--- src/rtl/at_decoder.sv ---
// Register-address and hazard-class decoder for the Decode stage.
// Stateless: A1/A2/A3/ic are a pure function of Instr.
module at_decoder (
    input  logic        Clk,
    input  logic        Reset,
    input  logic [31:0] Instr,
    output logic [4:0]  A1,
    output logic [4:0]  A2,
    output logic [4:0]  A3,
    output logic [3:0]  ic
);

    localparam logic [3:0] IC_NONE  = 4'd0;
    localparam logic [3:0] IC_CAL_R = 4'd1;
    localparam logic [3:0] IC_CAL_I = 4'd2;
    localparam logic [3:0] IC_LOAD  = 4'd3;
    localparam logic [3:0] IC_STORE = 4'd4;
    localparam logic [3:0] IC_B     = 4'd5;
    localparam logic [3:0] IC_JR    = 4'd6;
    localparam logic [3:0] IC_JAL   = 4'd7;
    localparam logic [3:0] IC_JALR  = 4'd8;

    localparam logic [4:0] REG_RA   = 5'd31;

    logic [5:0] op;
    logic [5:0] funct;
    logic [4:0] rs;
    logic [4:0] rt;
    logic [4:0] rd;

    assign op    = Instr[31:26];
    assign rs    = Instr[25:21];
    assign rt    = Instr[20:16];
    assign rd    = Instr[15:11];
    assign funct = Instr[5:0];

    // Clock, reset and shamt take no part in the decode.
    logic unused_inputs;
    assign unused_inputs = ^{Clk, Reset, Instr[10:6]};

    always_comb begin
        A1 = 5'd0;
        A2 = 5'd0;
        A3 = 5'd0;
        ic = IC_NONE;
        // The all-zero word would otherwise decode as sll $0,$0,0.
        if (Instr != 32'h0000_0000) begin
            case (op)
                6'h00: begin
                    case (funct)
                        6'h20, 6'h21, 6'h22, 6'h23, 6'h24, 6'h25, 6'h26,
                        6'h27, 6'h2A, 6'h2B, 6'h04, 6'h06, 6'h07: begin
                            ic = IC_CAL_R;
                            A1 = rs;
                            A2 = rt;
                            A3 = rd;
                        end
                        6'h00, 6'h02, 6'h03: begin
                            ic = IC_CAL_R;
                            A2 = rt;
                            A3 = rd;
                        end
                        6'h08: begin
                            ic = IC_JR;
                            A1 = rs;
                        end
                        6'h09: begin
                            ic = IC_JALR;
                            A1 = rs;
                            A3 = rd;
                        end
                        default: ;
                    endcase
                end
                6'h08, 6'h09, 6'h0A, 6'h0B, 6'h0C, 6'h0D, 6'h0E: begin
                    ic = IC_CAL_I;
                    A1 = rs;
                    A3 = rt;
                end
                6'h0F: begin
                    ic = IC_CAL_I;
                    A3 = rt;
                end
                6'h20, 6'h21, 6'h23, 6'h24, 6'h25: begin
                    ic = IC_LOAD;
                    A1 = rs;
                    A3 = rt;
                end
                6'h28, 6'h29, 6'h2B: begin
                    ic = IC_STORE;
                    A1 = rs;
                    A2 = rt;
                end
                6'h04, 6'h05: begin
                    ic = IC_B;
                    A1 = rs;
                    A2 = rt;
                end
                6'h06, 6'h07: begin
                    ic = IC_B;
                    A1 = rs;
                end
                // REGIMM: only bltz/bgez are recognised.
                6'h01: begin
                    if (rt == 5'd0 || rt == 5'd1) begin
                        ic = IC_B;
                        A1 = rs;
                    end
                end
                6'h03: begin
                    ic = IC_JAL;
                    A3 = REG_RA;
                end
                default: ;
            endcase
        end
    end

endmodule

--- config.mk ---
export PLATFORM = ihp-sg13g2
export DESIGN_NAME = at_decoder
export DESIGN_NICKNAME = d
export VERILOG_FILES = /design/src/rtl/at_decoder.sv
export SDC_FILE = /design/constraint.sdc
export NUM_CORES = 1
export LEC_CHECK = 0
export BUFFER_PORTS_ARGS = -buffer_cell sg13g2_buf_2
export CORE_AREA = 18 18 81 84
export DETAILED_ROUTE_END_ITERATION = 10
export DIE_AREA = 0 0 99 102
export PLACE_DENSITY = 0.57
export SETUP_SLACK_MARGIN = 0.5
export SYNTH_ARGS = -nofsm -noshare
export SYNTH_HDL_FRONTEND = slang
export SYNTH_SLANG_ARGS = --single-unit
--- constraint.sdc ---
create_clock -name vclk -period 3.35
set_input_delay 0.67 -clock vclk [all_inputs]
set_output_delay 0.67 -clock vclk [all_outputs]
set_load 0.005 [all_outputs]
==> impl_metrics.ini, run 1 <==
[final_layout]
n_clock_buffer = 0
ff_latch_area_sq_um = 0
syn2layout_area_growth_pct = 48.6
finalInstanceArea_sq_mm = 0.00138
seq_cell_count = 0
nets = 183
n_antenna_cell = 0
layout_commonest_cell = buf_2
most-common-layout-cells = buf_2 (51), inv_1 (12), o21ai_1 (11), a21oi_1 (10), nor2b_1 (9)
final_util_pct = 34.4
drive_above_1_share_pct = 37.4

[power_and_ir_drop]
p_int_w = 0.0000262
combPwrFrac_pct = 99.7
seqPwrFrac_pct = 0
peakVddDrop_mv = 0.235
leakage_nw = 166
power_w = 0.0000511
cellPowerDensity_mw_per_mm2 = 37.0
p_switching_w = 0.0000247
power.group.top = combinational logic
sw_frac_of_total_pct = 48.4
powerSeq_w = 0
power_combinational_w = 0.0000510

[critical_path]
cp-start-kind = primary input
critPathRequiredTime_ns = 2.68
worstSetupEndpointType = output port
cp.arrival_ns = 1.61
worst-setup-path-type = in2out
cp-startpoint = Instr[30]
cp_max_fo = 6

[synthesis]
synth.net_count = 129
yosysWarnings = 0
synth_top_cell_area_share_pct = 10.7
yosys.area.top_type = o21ai_1
yosysUniqueCellTypes = 23
synthTopCellsByArea = o21ai_1 (11%), a21oi_1 (9.8%), nor2b_1 (8.8%)
netlist_area_sq_um = 929
ys_seq_area_share_pct = 0
synthCells = 95
postSynthAreaPerCell_sq_um = 9.78

[timing]
slew_viol_final = 0
hold_violations = 0
grt_setup_unrepaired = no
setup_violations = 0
maxSlewHeadroom_pct = 88.7
setup_tns_ns = 0
fmaxAchievable_ghz = 0.438
fin_crit_sh_pct = 68.1
worst_slew_pin_slew_ns = 0.283
drv_fanout = 0
layout_min_cycle_time_ns = 2.28

[drt]
drtIter0Drc = 70
vias_per_cell = 5.41
drcViolationCount = 0
wl_microns = 3460
metal2_length_microns = 2150
first_pass_iters = 4
dr_wl_metal3_microns = 1260
drt-wirelength-per-cell_microns = 23.5
num_vias = 795
wl_metal4_microns = 51
ant_nets = 0

[floorplan]
top_level_ports = 53
start_util_pct = 23.2
core-area_sq_mm = 0.00401
num_rows = 17
die_y_microns = 102
die_w_microns = 99
dieArea_sq_mm = 0.0101
tap_cells = 0

[placed_design]
gp_congestion = 0.493
postPlaceCellArea_sq_mm = 0.00138
detailed_place_hpwl_microns = 3120
port_buffers = 51

[global_routing]
use_metal4_pct = 0
grt_max_degree = 9
grt_pass1_vias = 781
grt_usage_pct = 4.54
use_metal3_pct = 5.83
antenna_found_initial = 0
grt_util_metal2_pct = 13.1
overflow = 0
grt_pass1_wl_microns = 5260
grt.busiest_layer = Metal2

[min_path]
hold_class = in2out
min-delay-start = Instr[21]

[status]
status = finished, final reports clean

[flow_run]
maxCapViolCount = 0

[clocking]
cts_resized = 0
cts_setup_buffers = 0
postCtsHoldBufs = 0
-- worst paths after layout --
path,end,slack (ns),cells after the start
setup / recovery,ic[1],1.07,7
hold / removal,A1[0],1.54,3
-- power groups by stage --
stage	Combinational (W)	Clock, W	Sequential, W
after floorplan	0.0000228	0	0
after global placement	0.0000496	0	0
after detailed placement	0.0000511	0	0
after CTS	0.0000512	0	0
after global routing	0.0000565	0	0
-- cell usage after synthesis (all sizes together) --
cell type,instances
nand2b,8
nor2,3
nor4,6
buf,3
nor3,3
a221oi,1
a21oi,10
a22oi,5
or3,1
or4,1
or2,3
nand4,2
nand3b,1
and2,8
inv,12
and3,4
a21o,4
o21ai,11
nor2b,9
-- per-stage QoR --
stage          setup WS, ns  hold WS (ns)  instances
2_1_floorplan          1.35          1.40         95
3_5_place_dp           1.06          1.54        147
6_report               1.07          1.54        147
4_1_cts                1.05          1.54        147
5_1_grt               0.939          1.55        147
3_3_place_gp           1.06          1.54        147
-- routing by layer --
layer | part of all wire [%] | up-vias
Metal5 | 0 | -
Metal4 | 1.5 | 0
Metal3 | 36 | 13
Metal2 | 62 | 342
Metal1 | - | 440
-- worst max-delay path, stage by stage --
cell      delay [ns]
buf_2           0.09
nor4_2          0.18
and3_2          0.21
nand3b_1        0.12
o21ai_1         0.16
or2_1           0.11
buf_2           0.08
-- final cells by class --
| class | instances | area, sq um |
|---|---|---|
| timing repair buffer | 55 | 492 |
| multi-input combinational | 80 | 824 |
| inverter | 12 | 65.3 |
| fill | 299 | 2630 |
-- cell families (layout without fill, tap and decap cells) --
| group | Yosys count | count (layout) | synth area share (%) |
|---|---|---|---|
| simple gates | 49 | 49 | 55.3 |
| compound gates | 31 | 31 | 33.4 |
| buf+inv | 15 | 67 | 11.3 |
No activity file was read; power rests on OpenSTA's default activity.
==> run 2: changes to the inputs <==
Settings changed: ABC_AREA set to 1, PLACE_DENSITY 0.57 to 0.59.
Clock period 3.35 ns to 2.16 ns, I/O delays scaled along.
==> impl_metrics.ini, run 2 <==
[status]
status = finished, final reports clean

[drt]
ant_nets = 0
drt-wirelength-per-cell_microns = 18.8
num_vias = 901
drcViolationCount = 0
drtIter0Drc = 88
vias_per_cell = 4.92
wl_microns = 3440
first_pass_iters = 4

[power_and_ir_drop]
power_w = 0.0000848
seqPwrFrac_pct = 0
p_int_w = 0.0000429
cellPowerDensity_mw_per_mm2 = 51.5
peakVddDrop_mv = 0.573
combPwrFrac_pct = 99.9
leakage_nw = 151
p_switching_w = 0.0000418
power.group.top = combinational logic
powerSeq_w = 0
power_combinational_w = 0.0000847
sw_frac_of_total_pct = 49.2

[floorplan]
die_w_microns = 99
die_y_microns = 102
num_rows = 17
dieArea_sq_mm = 0.0101
start_util_pct = 24.5
tap_cells = 0
core-area_sq_mm = 0.00401
top_level_ports = 53

[min_path]
hold_class = in2out
min-delay-start = Instr[25]

[global_routing]
grt_pass1_vias = 881
grt_pass1_wl_microns = 5020
grt_usage_pct = 4.27
antenna_found_initial = 0
overflow = 0
grt_max_degree = 7

[critical_path]
cp_max_fo = 5
cp_slowest_cell = nand3b_1
worstSetupEndpointType = output port
crit_chain = buf_2, nor2_2, nand2_2, nor3_2, buf_8, nand3b_1, nand3b_1, buf_2
critPathRequiredTime_ns = 1.73
cp-start-kind = primary input
path_buf_inv = 3
cp-startpoint = Instr[31]
worst-setup-path-type = in2out
cp.arrival_ns = 1.18
max_stage_delay_ns = 0.13
critPathTopFamily = simple AND/OR/NAND/NOR gates

[final_layout]
n_clock_buffer = 0
layout_commonest_cell = buf_2
drive_above_1_share_pct = 41.5
ff_latch_area_sq_um = 0
syn2layout_area_growth_pct = 67.5
n_antenna_cell = 0
seq_cell_count = 0
nets = 219
most-common-layout-cells = buf_2 (50), nand2_1 (25), inv_1 (22), nor2_1 (16), a21oi_1 (9)

[timing]
holdWs_ns = 1.06
worst_slew_pin_slew_ns = 0.158
layout_min_cycle_time_ns = 1.62
slew_viol_final = 0
setup_violations = 0
maxSlewHeadroom_pct = 93.7
hold_violations = 0
grt_setup_unrepaired = no
fin_crit_sh_pct = 74.8
fmaxAchievable_ghz = 0.619
setup_tns_ns = 0
drv_fanout = 0

[synthesis]
yosysUniqueCellTypes = 18
synthTopCellsByArea = nand2_1 (19%), a21oi_1 (16%), nor2_1 (14%)
synth.net_count = 155
synthCells = 121
yosysWarnings = 0
netlist_area_sq_um = 983
synth_top_cell_area_share_pct = 19.2
yosys.area.top_type = nand2_1
postSynthAreaPerCell_sq_um = 8.13
netlist_top_cells_count = nand2_1 (26), inv_1 (23), nor2_1 (19)
yosysMostFrequentCell = nand2_1
ys_seq_area_share_pct = 0

[placed_design]
gp_congestion = 0.494
detailed_place_hpwl_microns = 2950
port_buffers = 51

[flow_run]
maxCapViolCount = 0
==> run 2: cell count changes after synthesis, moves of 8 or more <==
| cell | change |
|---|---|
| nor2_1 | +16 |
| nand3_1 | +8 |
| nand2_1 | +26 |
| inv_1 | +11 |
| o21ai_1 | -10 |
==> run 2: stage by stage <==
step	worst slack (ns)	utilization, %	cells	cell area, sq um
final	0.544	41.1	183	1650
after global routing	0.466	41.1	183	1650
after CTS	0.508	36.7	173	1470
after detailed placement	0.453	36.1	172	1450
after global placement	0.466	36.1	172	1450
after floorplan	0.738	-	121	983
==> run 2: final timing paths <==
kind	end	cells after the start
max	ic[2]	8
min	A1[4]	4
==> run 2: cells by family (layout without fill, tap and decap cells) <==
group                  Yosys count  count (layout)  synth area share, %
AND/OR/NAND/NOR                 79              79                 69.6
buffers and inverters           24              86                 13.8
AO/OA/AOI/OAI                   18              18                 16.6
==> run 2: cell type report <==
type	count	area, sq um
multi-input cells	97	909
fillers	302	2360
repair buffers	62	597
inverters	24	142
==> run 2: what timing repair did <==
item | 4_1_cts | 5_1_grt
pin swaps | 1 | 12
endpoints found under the setup margin | 18 | 18
setup buffers | 1 | 10
gates resized for setup | 0 | 17
hold buffers | 0 | 0
==> run 2: metal layers <==
layer	vias to the layer above	global-route usage [%]	wire [microns]
Metal2	384	11.4	2010
Metal1	511	-	-
Metal5	-	0	0
Metal3	6	6.21	1390
Metal4	0	0	40
==> run 2: power by group through the flow <==
stage / clock [W] / sequential [W] / combinational (W)
2_1_floorplan: 0 / 0 / 0.0000325
3_3_place_gp: 0 / 0 / 0.0000730
3_5_place_dp: 0 / 0 / 0.0000744
4_1_cts: 0 / 0 / 0.0000750
5_1_grt: 0 / 0 / 0.0000937
==> run 3: changes to the inputs <==
Settings changed: PLACE_DENSITY 0.59 to 0.61.
Clock period 2.16 ns to 1.3 ns, I/O delays scaled along.
==> impl_metrics.ini, run 3 (synthesized netlist as in run 2, its figures left out) <==
[final_layout]
layout_commonest_cell = buf_2
drive_above_1_share_pct = 54.0
most-common-layout-cells = buf_2 (45), inv_1 (18), nand2_1 (15), nand2_2 (14)
syn2layout_area_growth_pct = 92.8
nFillCells = 285
n_clock_buffer = 0
finalInstanceArea_sq_mm = 0.00190
nets = 223
n_antenna_cell = 0
ff_latch_area_sq_um = 0
seq_cell_count = 0

[floorplan]
die_w_microns = 99
tap_cells = 0
top_level_ports = 53
core-area_sq_mm = 0.00401
die_y_microns = 102
start_util_pct = 24.5
num_rows = 17
dieArea_sq_mm = 0.0101

[critical_path]
cp.arrival_ns = 1.00
cp_max_fo = 5
worstSetupEndpointType = output port
worst-setup-path-type = in2out
cp-startpoint = Instr[4]
endpoint = A1[2]
cp-start-kind = primary input
critPathRequiredTime_ns = 1.04

[power_and_ir_drop]
p_int_w = 0.0000961
combPwrFrac_pct = 99.9
seqPwrFrac_pct = 0
peakVddDrop_mv = 0.694
power.group.top = combinational logic
powerSeq_w = 0
power_w = 0.000172
leakage_nw = 141
sw_frac_of_total_pct = 43.9
p_switching_w = 0.0000754
power_combinational_w = 0.000172
cellPowerDensity_mw_per_mm2 = 90.5

[timing]
holdWs_ns = 0.721
setup_violations = 0
grt_setup_unrepaired = yes
worst_slew_pin_slew_ns = 0.165
slew_viol_final = 0
hold_violations = 0
fmaxAchievable_ghz = 0.792
layout_min_cycle_time_ns = 1.26
maxSlewHeadroom_pct = 93.4
drv_fanout = 0
fin_crit_sh_pct = 97.1
setup_slack_ns = 0.0379

[global_routing]
grt_pass1_wl_microns = 5540
grt_pass1_vias = 950
overflow = 0
grt_max_degree = 7
antenna_found_initial = 0
grt_usage_pct = 4.67

[drt]
drcViolationCount = 0
drtIter0Drc = 36
first_pass_iters = 4
num_vias = 920
ant_nets = 0
wl_microns = 3540
drt-wirelength-per-cell_microns = 18.9
vias_per_cell = 4.92

[placed_design]
detailed_place_hpwl_microns = 2900
port_buffers = 51
pre_cts_ws_ns = -0.00826
gp_congestion = 0.552
postPlaceCellArea_sq_mm = 0.00151

[min_path]
hold_class = in2out

[status]
status = finished, final reports clean

[flow_run]
maxCapViolCount = 0

[clocking]
postCtsHoldBufs = 0
[run 3: worst min-delay path by stage]
stage               from     to  slack, ns  cells past startpoint
2_1_floorplan  Instr[25]  A1[4]       0.57                      2
3_5_place_dp   Instr[21]  A1[0]       0.72                      4
4_1_cts        Instr[24]  A1[3]       0.72                      4
5_1_grt        Instr[21]  A1[0]       0.74                      4
6_report       Instr[21]  A1[0]       0.72                      4
3_3_place_gp   Instr[21]  A1[0]       0.72                      4
[run 3: what timing repair did]
action	4_1_cts	5_1_grt
gates resized for setup	30	20
setup buffers	6	3
hold endpoints to repair	0	0
pin swaps	15	11
setup endpoints to repair	19	19
[run 3: cell type report]
| cell class | count | area (sq um) | area share [%] |
|---|---|---|---|
| repair buffers | 66 | 762 | 40.2 |
| inverters | 24 | 145 | 7.66 |
| multi-input cells | 97 | 989 | 52.2 |
[run 3: critical path, cell delays in order]
cell     delay (ns)
buf_16         0.06
nor2_2         0.08
nand4_1        0.13
buf_2          0.12
nand3_1        0.05
nand2_2        0.12
a21oi_2        0.09
buf_2          0.09
[run 3: power by group through the flow]
stage / Sequential, W / Clock (W) / Combinational, W
4_1_cts: 0 / 0 / 0.000159
2_1_floorplan: 0 / 0 / 0.0000548
3_5_place_dp: 0 / 0 / 0.000127
5_1_grt: 0 / 0 / 0.000189
3_3_place_gp: 0 / 0 / 0.000127
[run 3: per-layer routing]
metal	global-route usage [%]	vias to the layer above	wire length (microns)
Metal1	-	521	-
Metal3	6.76	8	1420
Metal4	0	0	20
Metal5	0	-	0
Metal2	12.5	391	2100
[run 3: through the flow]
stage	util, %	setup TNS [ns]	instances
floorplan	-	0	121
global placement	37.7	-0.0118	178
detailed placement	37.7	-0.0100	178
CTS	44.4	0	184
global route	47.3	-0.126	187
finish	47.3	0	187
